## src/rtl/wbr_input_chain_param_if.sv

```systemverilog
// Wrapper serial-port bundle for the input boundary register.
// Carries the IEEE 1500 scan controls and the serial data path.
//   WSE  : shift enable
//   WCE  : capture enable
//   WUE  : update enable
//   WPSI : serial scan in, toward the boundary register
//   WPSO : serial scan out, from the boundary register
// The master modport belongs to whoever drives the scan controls, such as
// the WSP controller or a testbench. The slave modport belongs to the
// boundary register itself.
interface wbr_input_chain_param_if;
  logic WSE;
  logic WCE;
  logic WUE;
  logic WPSI;
  logic WPSO;

  modport master (
    output WSE,
    output WCE,
    output WUE,
    output WPSI,
    input  WPSO
  );

  modport slave (
    input  WSE,
    input  WCE,
    input  WUE,
    input  WPSI,
    output WPSO
  );
endinterface

```

## src/rtl/wbr_input_chain_param.sv

```systemverilog
// Parametrised IEEE 1500 wrapper boundary register for core input signals.
// Each bit has a shift/capture cell (sr) and an update cell (ur).
// A mode mux chooses what the core sees.
//
// Ports:
//   CLK         : wrapper/functional clock; all state changes on the rising edge
//   RESET       : synchronous active-high reset (sr <= 0, ur <= RESET_UPD)
//   wsp         : slave side of the wrapper serial port (WSE/WCE/WUE/WPSI/WPSO)
//   hold_inputs : freezes the update register while high
//   mode        : 00 FUNC, 01 INTEST, 10 EXTEST, 11 SAFE
//   func_in     : functional sources for the core inputs
//   core_in     : values driven into the wrapped core
//   obs_out     : update-register contents, for observation
module wbr_input_chain_param #(
  parameter int               WIDTH      = 9,
  parameter logic [WIDTH-1:0] SAFE_VALUE = '0,
  parameter logic [WIDTH-1:0] RESET_UPD  = '0
) (
  input  logic                 CLK,
  input  logic                 RESET,
  wbr_input_chain_param_if.slave wsp,
  input  logic                 hold_inputs,
  input  logic [1:0]           mode,
  input  logic [WIDTH-1:0]     func_in,
  output logic [WIDTH-1:0]     core_in,
  output logic [WIDTH-1:0]     obs_out
);

  localparam logic [1:0] MODE_FUNC   = 2'b00;
  localparam logic [1:0] MODE_INTEST = 2'b01;
  localparam logic [1:0] MODE_EXTEST = 2'b10;
  localparam logic [1:0] MODE_SAFE   = 2'b11;

  logic [WIDTH-1:0] sr;
  logic [WIDTH-1:0] ur;
  logic [WIDTH-1:0] shift_next;

  // The shift value is built by shift-then-insert. This avoids the
  // sr[WIDTH-1:1] slice, which would be empty when WIDTH=1.
  always_comb begin
    shift_next            = sr >> 1;
    shift_next[WIDTH-1]   = wsp.WPSI;
  end

  // Shift has priority over capture. The update register samples the
  // pre-edge sr, so a shift and an update on the same edge hand the old
  // contents to ur.
  always_ff @(posedge CLK) begin
    if (RESET) begin
      sr <= '0;
      ur <= RESET_UPD;
    end else begin
      if (wsp.WSE)
        sr <= shift_next;
      else if (wsp.WCE)
        sr <= func_in;

      if (wsp.WUE && !hold_inputs)
        ur <= sr;
    end
  end

  // EXTEST passes functional values through to the core. In that mode the
  // update register is only observed, through obs_out.
  always_comb begin
    core_in = func_in;
    unique case (mode)
      MODE_FUNC:   core_in = func_in;
      MODE_INTEST: core_in = ur;
      MODE_EXTEST: core_in = func_in;
      MODE_SAFE:   core_in = SAFE_VALUE;
      default:     core_in = func_in;
    endcase
  end

  assign wsp.WPSO = sr[0];
  assign obs_out  = ur;

endmodule
```

## src/flat_wrapper.sv

```systemverilog
// flat-port wrapper written by rule: the top's interface ports become plain ports
module wbr_input_chain_param_flat 
#(
  parameter int               WIDTH      = 9,
  parameter logic [WIDTH-1:0] SAFE_VALUE = '0,
  parameter logic [WIDTH-1:0] RESET_UPD  = '0
)
  (CLK, RESET, hold_inputs, mode, func_in, core_in, obs_out, wsp_WSE, wsp_WCE, wsp_WUE, wsp_WPSI, wsp_WPSO);
  wbr_input_chain_param_if wsp_i ();
  input  logic CLK;
  input  logic RESET;
  input  logic hold_inputs;
  input  logic [1:0] mode;
  input  logic [WIDTH-1:0] func_in;
  output logic [WIDTH-1:0] core_in;
  output logic [WIDTH-1:0] obs_out;
  input wire logic [$bits(wsp_i.WSE)-1:0] wsp_WSE;
  input wire logic [$bits(wsp_i.WCE)-1:0] wsp_WCE;
  input wire logic [$bits(wsp_i.WUE)-1:0] wsp_WUE;
  input wire logic [$bits(wsp_i.WPSI)-1:0] wsp_WPSI;
  output wire logic [$bits(wsp_i.WPSO)-1:0] wsp_WPSO;
  assign wsp_i.WSE = wsp_WSE;
  assign wsp_i.WCE = wsp_WCE;
  assign wsp_i.WUE = wsp_WUE;
  assign wsp_i.WPSI = wsp_WPSI;
  assign wsp_WPSO = wsp_i.WPSO;
  wbr_input_chain_param #(.WIDTH(WIDTH), .SAFE_VALUE(SAFE_VALUE), .RESET_UPD(RESET_UPD)) u_core (.CLK(CLK), .RESET(RESET), .wsp(wsp_i), .hold_inputs(hold_inputs), .mode(mode), .func_in(func_in), .core_in(core_in), .obs_out(obs_out));
endmodule
```

## config.mk

```make
export PLATFORM = asap7
export DESIGN_NAME = wbr_input_chain_param_flat
export DESIGN_NICKNAME = d
export VERILOG_FILES = /design/src/rtl/wbr_input_chain_param_if.sv /design/src/rtl/wbr_input_chain_param.sv /design/src/flat_wrapper.sv
export SDC_FILE = /design/constraint.sdc
export NUM_CORES = 1
export LEC_CHECK = 0
export BUFFER_PORTS_ARGS = -buffer_cell BUFx2_ASAP7_75t_R
export CAP_MARGIN = 20
export CORE_ASPECT_RATIO = 0.9
export CORE_MARGIN = 1.2
export CORE_UTILIZATION = 50
export CORNER = TC
export DETAILED_ROUTE_END_ITERATION = 6
export GPL_ROUTABILITY_DRIVEN = 0
export PLACE_DENSITY = 0.76
export RECOVER_POWER = 25
export REMOVE_ABC_BUFFERS = 1
export SKIP_LAST_GASP = 1
export SLEW_MARGIN = 25
export SYNTH_ARGS = -nofsm -noshare
export SYNTH_HDL_FRONTEND = slang
export SYNTH_SLANG_ARGS = --single-unit
```

## constraint.sdc

```tcl
# times in ps, capacitances in fF
create_clock -name CLK -period 165 [get_ports CLK]
set_input_delay 16.5 -clock CLK [delete_from_list [all_inputs] [get_ports CLK]]
set_output_delay 16.5 -clock CLK [all_outputs]
set_load 3 [all_outputs]
```

# After elaboration in Yosys (flattened, before gate mapping)
# Cells that the tools add are included.
# word_totals
ramBits	0
in_bits	18
out_inout_bits	19
latch_bits	0
wordCells	13
mem_bits_ro	0
ff_bits	18
memories	0
# classes
eq_ne	3
mux	3
shifts	0
mul	0
reduce_logical	5
addsub	0
magnitude_cmp	0
n_div	0
bitwise_logic	0
# op_table
operator	count
9-bit case mux with 3 select lines	1
9-bit 2-to-1 mux	2
2-bit equality test (second input constant)	2
2-bit by 1-bit equality test with 1-bit output (second input constant)	1
2-bit zero test	1
2-bit nonzero test	1
2-bit OR reduction	1
1-bit logical AND	1
1-bit zero test	1

# Longest topological paths before layout
# Gate-level depths: netlist of run 1.
# depth
depth_word	3
depth_mapped	5
mapped_depth_nobuf	3

# Least setup slack after synthesis of run 1
# OpenSTA, ideal clock, no wires.
# synth_timing
path_kind	register -> register
startpoint	reg u_core.sr[8] (netlist name)
endpoint	reg u_core.sr[8]
setup_slack_ps	23.0
required_ps	158.2
path_stages_with_launch	4
arrival_time_ps	135.3
n_path_buf	0
path_cell_list	DFFHQNx1 NOR2x1 OR3x1 OA211x2
# synth_lines
element	line_no	rtl
end signal, assigned	wbr_input_chain_param.sv:54	sr <= shift_next;
end signal, assigned	wbr_input_chain_param.sv:56	sr <= func_in;
end, declared	wbr_input_chain_param.sv:34	logic [WIDTH-1:0] sr;

# Worst setup path after layout of run 1
# layout_timing
startpoint	reg u_core.ur[5] (netlist: u_core.obs_out[5])
endpoint	out core_in[5]
# layout_via
elab_chain_len	1
# layout_lines
element	line_no	rtl
start, declared	wbr_input_chain_param.sv:35	logic [WIDTH-1:0] ur;
start signal, assigned	wbr_input_chain_param.sv:59	ur <= sr;
9-bit case mux with 3 select lines	wbr_input_chain_param.sv:67	unique case (mode)
end, declared	flat_wrapper.sv:15	output logic [WIDTH-1:0] core_in;
# No other way between the ends.

==> results of run 1 <==
## what timing repair did
item	in CTS	in global routing
hold buffers	1	1
pin swaps	0	0
setup buffers	4	0
endpoints found under the hold margin	1	1
setup endpoints to repair	9	13
gates resized for setup	17	12
## layout by cell type, fill, tap and decap left out, drive strengths merged
cell    count
NOR2        1
INV        23
AND3        9
BUF        49
AOI211      8
OA211      18
NAND2       9
AO21       18
OR3         1
AND2        1
DFFHQN     18
## state kept, by name, summed over array words and instances, names as in the netlist
register        cells
u_core.obs_out      9
u_core.sr           9
## area by class of cell
cell class / count / area share
Tap cell: 36 / 0.0566
Clock buffer: 3 / 0.0118
Inverter: 23 / 0.0606
Timing Repair Buffer: 46 / 0.215
Sequential cell: 18 / 0.283
Multi-Input combinational cell: 65 / 0.373
## layer usage
metal | global-route usage | part of all wire | vias up
M5 | 0.0357 | 0.081 | 0
M3 | 0.128 | 0.49 | 77
M1 | - | - | 473
M4 | 0.0187 | 0.078 | 30
M2 | 0.129 | 0.35 | 597
M6 | 0 | 0 | 0
M7 | 0 | 0 | -
## path summary, 6_finish.rpt
path                                endpoint              start  cells after the start  slack, ps
worst max-delay path              core_in[5]  u_core.obs_out[5]                      4        -30
worst min-delay path            u_core.sr[0]              RESET                      3          8
worst max register to register  u_core.sr[8]       u_core.sr[8]                      3         13
worst min register to register  u_core.sr[2]       u_core.sr[3]                      1         62
## where the power goes
group	internal, mW	switching [mW]	total (mW)
Clock	0.0190	0.0368	0.0558
Combinational	0.0425	0.0409	0.0834
Sequential	0.138	0.00620	0.144
## through the flow
step,std cells,setup TNS [ps],util
4_1_cts,190,-275,0.679
2_1_floorplan,106,0,-
5_1_grt,191,-350,0.692
3_3_place_gp,182,0,0.645
6_report,191,-256,0.692
3_5_place_dp,182,0,0.645
## worst min-delay path, stage by stage
cell and delay [ps]:
BUFx2 14, BUFx3 24, AOI211x1 14
## kinds of logic after synthesis
logic type / after synthesis / share of synthesized area
buffers and inverters: 29 / 0.138
DFF: 18 / 0.372
AOI/OAI and AO/OA: 44 / 0.360
and+or+nand+nor: 21 / 0.130
==> results_dict.tcl, run 1 <==
set metrics [dict create \
    placement.io_buffers 36 \
    grt_max_degree 14 \
    grt_usage 0.0641 \
    antenna_cells 0 \
    first_global_vias 1108 \
    fin_area_um2 18.5 \
    route.detailed.drc 0 \
    hold_viol_final 0 \
    synth.most_common_cell "INVx1" \
    clkLatencyLatePin_ps 44 \
    worst_slew_pin_slew_ps 58.9 \
    ys_warn_count 1 \
    wl_m4_um 24 \
    end_kind "output port" \
    netlist.area_leader.share 0.372 \
    min_path_type "input pin to flip-flop" \
    max_freq_ghz 5.13 \
    start_kind "flip-flop" \
    crit_chain "INVx1 > AND3x1 > AO21x1 > BUFx3" \
    grt_first_pass_wirelength_um 501 \
    arrival_ps 179 \
    cts_root_buf "BUFx2" \
    numCtsBuffers 3 \
    syn_to_final_growth_pct 31.4 \
    multiInputGateArea_um2 6.91 \
    p_leak_nw 15.9 \
    crit_buf_inv 2 \
    setup_viol 12 \
    clock_skew_ps 3.40 \
    antenna_left 0 \
    design.core.area_um2 26.8 \
    synth-seq-cells 18 \
    totalWireLength_um 309 \
    critPathKind "flip-flop to output port" \
    syn-cell-area_um2 14.1 \
    die_h_um 7.44 \
    clock_path_buffers 2 \
    crit_fanout 3 \
    regArea_um2 5.25 \
    cts_tree "done" \
    m2_length_um 109 \
    die_w_um 8.00 \
    status "finished, violations left" \
    placed_cell_area_um2 17.3 \
    hpwl_um 244 \
    ctsHtreeMaxLevel 1 \
    ys_dominant_reg_cell "DFFHQNx1" \
    path_clk_slew_ps 29 \
    die_area_um2 59.5 \
    worst_slack_ps -30.1 \
    required_ps 149 \
    via_count 1177 \
    dr.first_iter.drc_count 13 \
    grt.overflow.total 0 \
    yosys-top-cells-count "INVx1 (21), AO21x1 (18), DFFHQNx1 (18), OA211x2 (18)" \
    slew-limit-headroom 0.816 \
    async_flop_share 0 \
    n_fill_cell 166 \
    synth.largest_area_cell "DFFHQNx1" \
    holdWs_ps 7.84 \
    synth_cell_types 15 \
    ys_seq_area_frac 0.372 \
    start_util 0.527 \
    synth.area.top_cells "DFFHQNx1 (37%), OA211x2 (15%), AO21x1 (11%), AOI211x1 (9.9%), INVx1 (6.5%)" \
    dr.pass1.iters 2 \
    powerDensity_mw_per_mm2 15300 \
    max_stage_delay_ps 52 \
    peakVddDrop_mv 8.86 \
    cap_violations 0 \
    critical-path-top-delay-family "flip-flops" \
    layout-drive-gt1-share 0.490 \
    violations "negative setup slack" \
    wl_m3_um 150 \
    post-route-period-util 1.18 \
    row_count 18 \
    synth.avg_cell_area_um2 0.126 \
    period_minus_slack_ps 195 \
    vias_per_cell 6.16 \
    nNetsFinal 175 \
    rsz0062_at_grt "true" \
    cts.sinks 18 \
    wl_per_cell_um 1.62 \
    io-pin-count 37 \
    power.total_uw 284 \
    cp_slowest_cell "DFFHQNx1" \
    synth_cells 112 \
    pre_cts_ws_ps 12.5 \
    drv_slew 0 \
]
No activity file was read; power rests on OpenSTA's default activity.
==> run 2: changes to the inputs <==
==> constraint.sdc (replaced) <==
# times in ps, capacitances in fF
create_clock -name CLK -period 165 [get_ports CLK]
set_input_delay 16.5 -clock CLK [delete_from_list [all_inputs] [get_ports CLK]]
set_output_delay 16.5 -clock CLK [all_outputs]
set_load 1 [all_outputs]
==> run 2 against run 1 <==
Against the previous run:
- largest power group unchanged
- total power fell by 1.1%
- design area rose by 2.2%
- highest routed layer unchanged
- the flow still finishes with violations (negative setup slack)
- clock power rose by 1%
- clock-buffer cell count did not move
- global-route usage rose by 0.19 points
- fmax rose by 0.38%
- critical endpoint unchanged
- clock skew fell by 0.21 ps
- sequential share of layout area fell by 0.61 points
- critical path depth did not move
- worst hold slack got worse by 0.99 ps
==> results_dict.tcl, run 2 (synthesis gave the netlist of run 1 again) <==
set metrics [dict create \
    first_global_vias 1157 \
    cts_tree "done" \
    holdWs_ps 6.85 \
    cp_slowest_cell "DFFHQNx1" \
    required_ps 149 \
    top_usage_layer "M3" \
    hold_path_depth 3 \
    rr_worst_depth 5 \
    min_path_type "input pin to flip-flop" \
    status "finished, violations left" \
    start_kind "flip-flop" \
    layout-drive-gt1-share 0.509 \
    grt.overflow.total 0 \
    numCtsBuffers 3 \
    r2r_slack_ps 5 \
    grt_usage 0.0660 \
    setup_viol 13 \
    cts.sinks 18 \
    regArea_um2 5.25 \
    timing.rr.start "u_core.obs_out[0]" \
    grt_first_pass_wirelength_um 514 \
    arrival_ps 178 \
    n_fill_cell 168 \
    crit_chain "INVx1 > AND3x1 > AO21x1 > BUFx3" \
    drv_slew 0 \
    totalWireLength_um 320 \
    hpwl_um 243 \
    clock_skew_ps 3.19 \
    final_cell_mix "BUFx2 (27), BUFx3 (20), AO21x1 (18), OA211x2 (18), DFFHQNx1 (18)" \
    hold_viol_final 0 \
    wl_m3_um 156 \
    slew-limit-headroom 0.805 \
    die_w_um 8.00 \
    grt_max_degree 14 \
    holdPathEnd "u_core.sr[0]" \
    row_count 18 \
    worst_slack_ps -29.3 \
    critPathKind "flip-flop to output port" \
    hp-start "RESET" \
    start_util 0.527 \
    io-pin-count 37 \
    post-route-period-util 1.18 \
    wl_per_cell_um 1.64 \
    peakVddDrop_mv 7.29 \
    m2_length_um 112 \
    via_count 1204 \
    violations "negative setup slack" \
    design.core.area_um2 26.8 \
    rsz0062_at_grt "true" \
    placement.io_buffers 36 \
    cts_root_buf "BUFx2" \
    max_freq_ghz 5.15 \
    vias_per_cell 6.17 \
    powerDensity_mw_per_mm2 14800 \
    route.detailed.drc 0 \
    tns_ps -232 \
    dr.pass1.iters 2 \
    p_leak_nw 16.7 \
    clock_path_buffers 2 \
    use_m4 0.0187 \
    end_kind "output port" \
    mostFrequentLayoutCell "BUFx2" \
    r2r-end "u_core.obs_out[0]" \
    antenna_left 0 \
    clkLatencyLatePin_ps 45 \
    die_area_um2 59.5 \
    max_stage_delay_ps 52 \
    worst_slew_pin_slew_ps 62.3 \
    use_m2 0.132 \
    ctsHtreeMaxLevel 1 \
    nNetsFinal 179 \
    final_util 0.708 \
    dr.first_iter.drc_count 29 \
    path_clk_slew_ps 29 \
    multiInputGateArea_um2 6.91 \
    syn_to_final_growth_pct 34.3 \
    pre_cts_ws_ps 11.3 \
    die_h_um 7.44 \
    antenna_cells 0 \
    wl_m4_um 23 \
    crit_fanout 3 \
    period_minus_slack_ps 194 \
    cap_violations 0 \
    grtUsagem3 0.133 \
]
==> run 2: cell count changes in the layout (fill, tap and decap cells not counted) <==
cell / previous run / this run
BUFx6f: 5 / 6
INVx1: 15 / 14
INVx2: 8 / 9
BUFx3: 15 / 20
BUFx2: 28 / 27
BUFx4f: 1 / 0
==> run 2: critical path: cells and delay by family, from the launching register on <==
| family | cells | cell delay [ps] |
|---|---|---|
| flops | 1 | 52 |
| buf+inv | 2 | 36 |
| compound gates | 1 | 18 |
| simple gates | 1 | 27 |
==> run 2: per-stage QoR <==
stage               instance area (um2)  instances  power, mW
floorplan                          13.2        106      0.185
global placement                   17.3        182      0.216
detailed placement                 17.3        182      0.217
CTS                                18.3        192      0.275
global route                       18.9        195      0.290
finish                             18.9        195      0.280
==> run 2: where the power goes <==
part           switching [mW]  total, mW  internal [mW]
Clock                  0.0375     0.0565         0.0190
Sequential            0.00613      0.144          0.138
Combinational          0.0349     0.0796         0.0447
==> run 2: cell type report <==
cell class / instances / share of cell area
flip-flops and latches: 18 / 0.277
repair buffers: 50 / 0.231
inverters: 23 / 0.0600
well taps: 36 / 0.0554
multi-input cells: 65 / 0.365
clock buffers: 3 / 0.0115
==> run 2: worst max-delay path by stage <==
stage                   endpoint  slack [ps]         startpoint  cells past startpoint
global route          core_in[5]         -36  u_core.obs_out[5]                      4
CTS                   core_in[4]         -30  u_core.obs_out[4]                      4
detailed placement  u_core.sr[3]          11            wsp_WCE                      5
floorplan           u_core.sr[8]          23       u_core.sr[8]                      3
finish                core_in[5]         -29  u_core.obs_out[5]                      4
global placement    u_core.sr[1]          14            wsp_WCE                      5
==> run 2: what timing repair did <==
action	in CTS	in global routing
resized for setup	16	11
endpoints found under the hold margin	4	0
setup buffers	5	5
hold buffers	2	0
setup endpoints to repair	9	14
==> run 2: metal layers <==
layer | vias up | share of wire
M1 | 481 | -
M4 | 34 | 0.072
M3 | 88 | 0.49
M6 | 0 | 0
M7 | - | 0
M5 | 0 | 0.081
M2 | 601 | 0.35
==> run 3: changes to the inputs <==
--- a/config.mk
+++ b/config.mk
@@ -5,15 +5,16 @@
 export SDC_FILE = /design/constraint.sdc
 export NUM_CORES = 1
 export LEC_CHECK = 0
+export ABC_AREA = 1
 export BUFFER_PORTS_ARGS = -buffer_cell BUFx2_ASAP7_75t_R
 export CAP_MARGIN = 20
 export CORE_ASPECT_RATIO = 0.9
 export CORE_MARGIN = 1.2
-export CORE_UTILIZATION = 50
+export CORE_UTILIZATION = 51
 export CORNER = TC
 export DETAILED_ROUTE_END_ITERATION = 6
 export GPL_ROUTABILITY_DRIVEN = 0
-export PLACE_DENSITY = 0.76
+export PLACE_DENSITY = 0.77
 export RECOVER_POWER = 25
 export REMOVE_ABC_BUFFERS = 1
 export SKIP_LAST_GASP = 1
==> constraint.sdc (replaced) <==
# times in ps, capacitances in fF
create_clock -name CLK -period 165 [get_ports CLK]
set_input_delay 33 -clock CLK [delete_from_list [all_inputs] [get_ports CLK]]
set_output_delay 33 -clock CLK [all_outputs]
set_load 1 [all_outputs]
==> run 3 against run 2 <==
Against the previous run:
- the flow still finishes with violations (negative setup slack)
- synthesized area up 3.0%
- first-iteration DRC count down 31%
- clock-buffer cell count up 1
- flip-flop and latch count unchanged
- total power down 5.1%
- worst setup slack worse by 2.9 ps
- worst hold slack worse by 1.1 ps
- combinational power down 29%
- sequential share of layout area down 0.46 points
- highest routed layer unchanged
==> results_dict.tcl, run 3 <==
set metrics [dict create \
    powerDensity_mw_per_mm2 13800 \
    status "finished, violations left" \
    placement.io_buffers 36 \
    path_clk_slew_ps 35 \
    ctsHtreeMaxLevel 1 \
    dr.pass1.iters 2 \
    final_cells 194 \
    numCtsBuffers 3 \
    max_freq_ghz 5.07 \
    comb_power_share 0.212 \
    cts-hold-fix-buffers 0 \
    critPathKind "flip-flop to output port" \
    regArea_um2 5.25 \
    cp_slowest_cell "DFFHQNx1" \
    p_clk_frac 0.270 \
    dp_cells 183 \
    rsz0062_at_grt "true" \
    die_area_um2 59.9 \
    nNetsFinal 177 \
    post-route-period-util 1.20 \
    final_cell_mix "AOI21x1 (27), BUFx3 (26), BUFx2 (21), OR3x1 (18), DFFHQNx1 (18)" \
    design.core.area_um2 27.0 \
    via_count 1196 \
    grt.overflow.total 0 \
    start_util 0.537 \
    first_global_vias 1116 \
    io-pin-count 37 \
    antenna_left 0 \
    synth_cells 113 \
    min_path_type "input pin to flip-flop" \
    drv_slew 0 \
    syn-cell-area_um2 14.5 \
    ys_warn_count 1 \
    setup_viol 19 \
    end_kind "output port" \
    required_ps 132 \
    cts.sinks 18 \
    multiInputGateArea_um2 7.84 \
    synth.largest_area_cell "DFFHQNx1" \
    p_sw_uw 75.3 \
    power.total_uw 266 \
    tns_ps -383 \
    crit_fanout 2 \
    period_minus_slack_ps 197 \
    route.detailed.drc 0 \
    synth_cell_types 14 \
    grt_usage 0.0625 \
    synth-seq-cells 18 \
    synth.most_common_cell "AOI21x1" \
    row_count 18 \
    antenna_cells 0 \
    vias_per_cell 6.16 \
    timing.rr.start "u_core.sr[0]" \
    netlist.area_leader.share 0.361 \
    power_frac_seq 0.518 \
    yosys-top-cells-count "AOI21x1 (27), DFFHQNx1 (18), OR3x1 (18), INVx1 (10)" \
    synth.area.top_cells "DFFHQNx1 (36%), AOI21x1 (22%), OR3x1 (11%), AO22x2 (9.0%), AO21x1 (5.4%)" \
    clock_skew_ps 5.52 \
    wl_per_cell_um 1.57 \
    dr.first_iter.drc_count 20 \
    syn_to_final_growth_pct 32.6 \
    cap_violations 0 \
    cts_tree "done" \
    die_w_um 8.02 \
    cts_root_buf "BUFx2" \
    violations "negative setup slack" \
    start_kind "flip-flop" \
    ys_seq_area_frac 0.361 \
    p_sw_frac 0.283 \
    totalWireLength_um 304 \
    layout-drive-gt1-share 0.424 \
    grt_first_pass_wirelength_um 494 \
    hold_viol_final 0 \
    p_leak_nw 18.2 \
    slew-limit-headroom 0.648 \
    grt_max_degree 19 \
    clkLatencyLatePin_ps 47 \
    peakVddDrop_mv 8.26 \
    hp-start "func_in[5]" \
    worst_slew_pin_slew_ps 113 \
    synth.avg_cell_area_um2 0.129 \
    critPathLaunch "u_core.obs_out[1]" \
    crit_chain "INVx1 > AO22x2 > BUFx3" \
    worst_slack_ps -32.3 \
    ys_dominant_reg_cell "DFFHQNx1" \
    final_util 0.713 \
    max_stage_delay_ps 60 \
    mostFrequentLayoutCell "AOI21x1" \
    die_h_um 7.46 \
    hpwl_um 241 \
    async_flop_share 0 \
    clock_path_buffers 2 \
    n_fill_cell 150 \
    arrival_ps 164 \
    intPower_uw 191 \
]
[run 3: changes by cell type in the layout (fill, tap and decap cells not counted), moves of 4 or more]
cell / previous run / this run
OR3x1: 1 / 18
AOI21x1: 0 / 27
INVx1: 14 / 10
AOI211x1: 8 / 0
INVx2: 9 / 4
NOR2x1: 1 / 9
OA211x2: 18 / 0
AO22x2: 0 / 9
BUFx2: 27 / 21
AO21x1: 18 / 9
AND3x1: 9 / 0
NAND2x1: 9 / 0
BUFx3: 20 / 26
[run 3: kinds of logic after synthesis]
logic type	Yosys count	synth area share
buf+inv	21	0.0984
flops	18	0.361
compound gates	45	0.361
simple gates	29	0.179
[run 3: final cells by class]
| class | instances | area share |
|---|---|---|
| clock buffers | 4 | 0.0174 |
| inverters | 15 | 0.0394 |
| multi-input cells | 74 | 0.407 |
| flip-flops and latches | 18 | 0.273 |
| well taps | 36 | 0.0545 |
| repair buffers | 47 | 0.209 |
[run 3: timing repair]
item,in CTS,in global routing
gates resized for setup,17,4
setup endpoints to repair,19,19
setup buffers,3,4
[run 3: per-layer routing]
layer	vias up	wire length [um]	global-route usage
M7	-	0	0
M6	0	0	0
M5	0	23	0.0316
M4	21	31	0.0294
M3	83	129	0.107
M2	613	120	0.140
M1	479	-	-
[run 3: power groups by stage]
stage	clock [mW]	combinational, mW	sequential (mW)
global placement	0	0.0516	0.144
floorplan	0	0.0250	0.143
CTS	0.0720	0.0554	0.138
global route	0.0761	0.0595	0.138
detailed placement	0	0.0521	0.144
finish	0.0718	0.0565	0.138
[run 3: stage by stage]
step                      setup WS [ps]  cell area (um2)  hold slack [ps]
final                             -32.3             19.3             5.76
after global routing              -39.7             19.3             4.47
after CTS                         -32.0             18.8             6.86
after detailed placement          -10.6             17.9             62.7
after global placement            -8.55             17.9             61.9
after floorplan                    22.1             13.9             27.7
[run 3: worst max-delay path, delay by kind of cell, from the launching register on]
family,cells,cell delay (ps)
flip-flops,1,60
buffers and inverters,2,31
AO/OA/AOI/OAI,1,26
[run 3: worst paths after layout]
check | endpoint | slack, ps | depth (start not counted)
worst min register to register | u_core.obs_out[8] | 66 | 2
worst min-delay path | u_core.sr[5] | 6 | 3
worst max-delay path | core_in[1] | -32 | 3
worst max register to register | u_core.obs_out[0] | 9 | 4
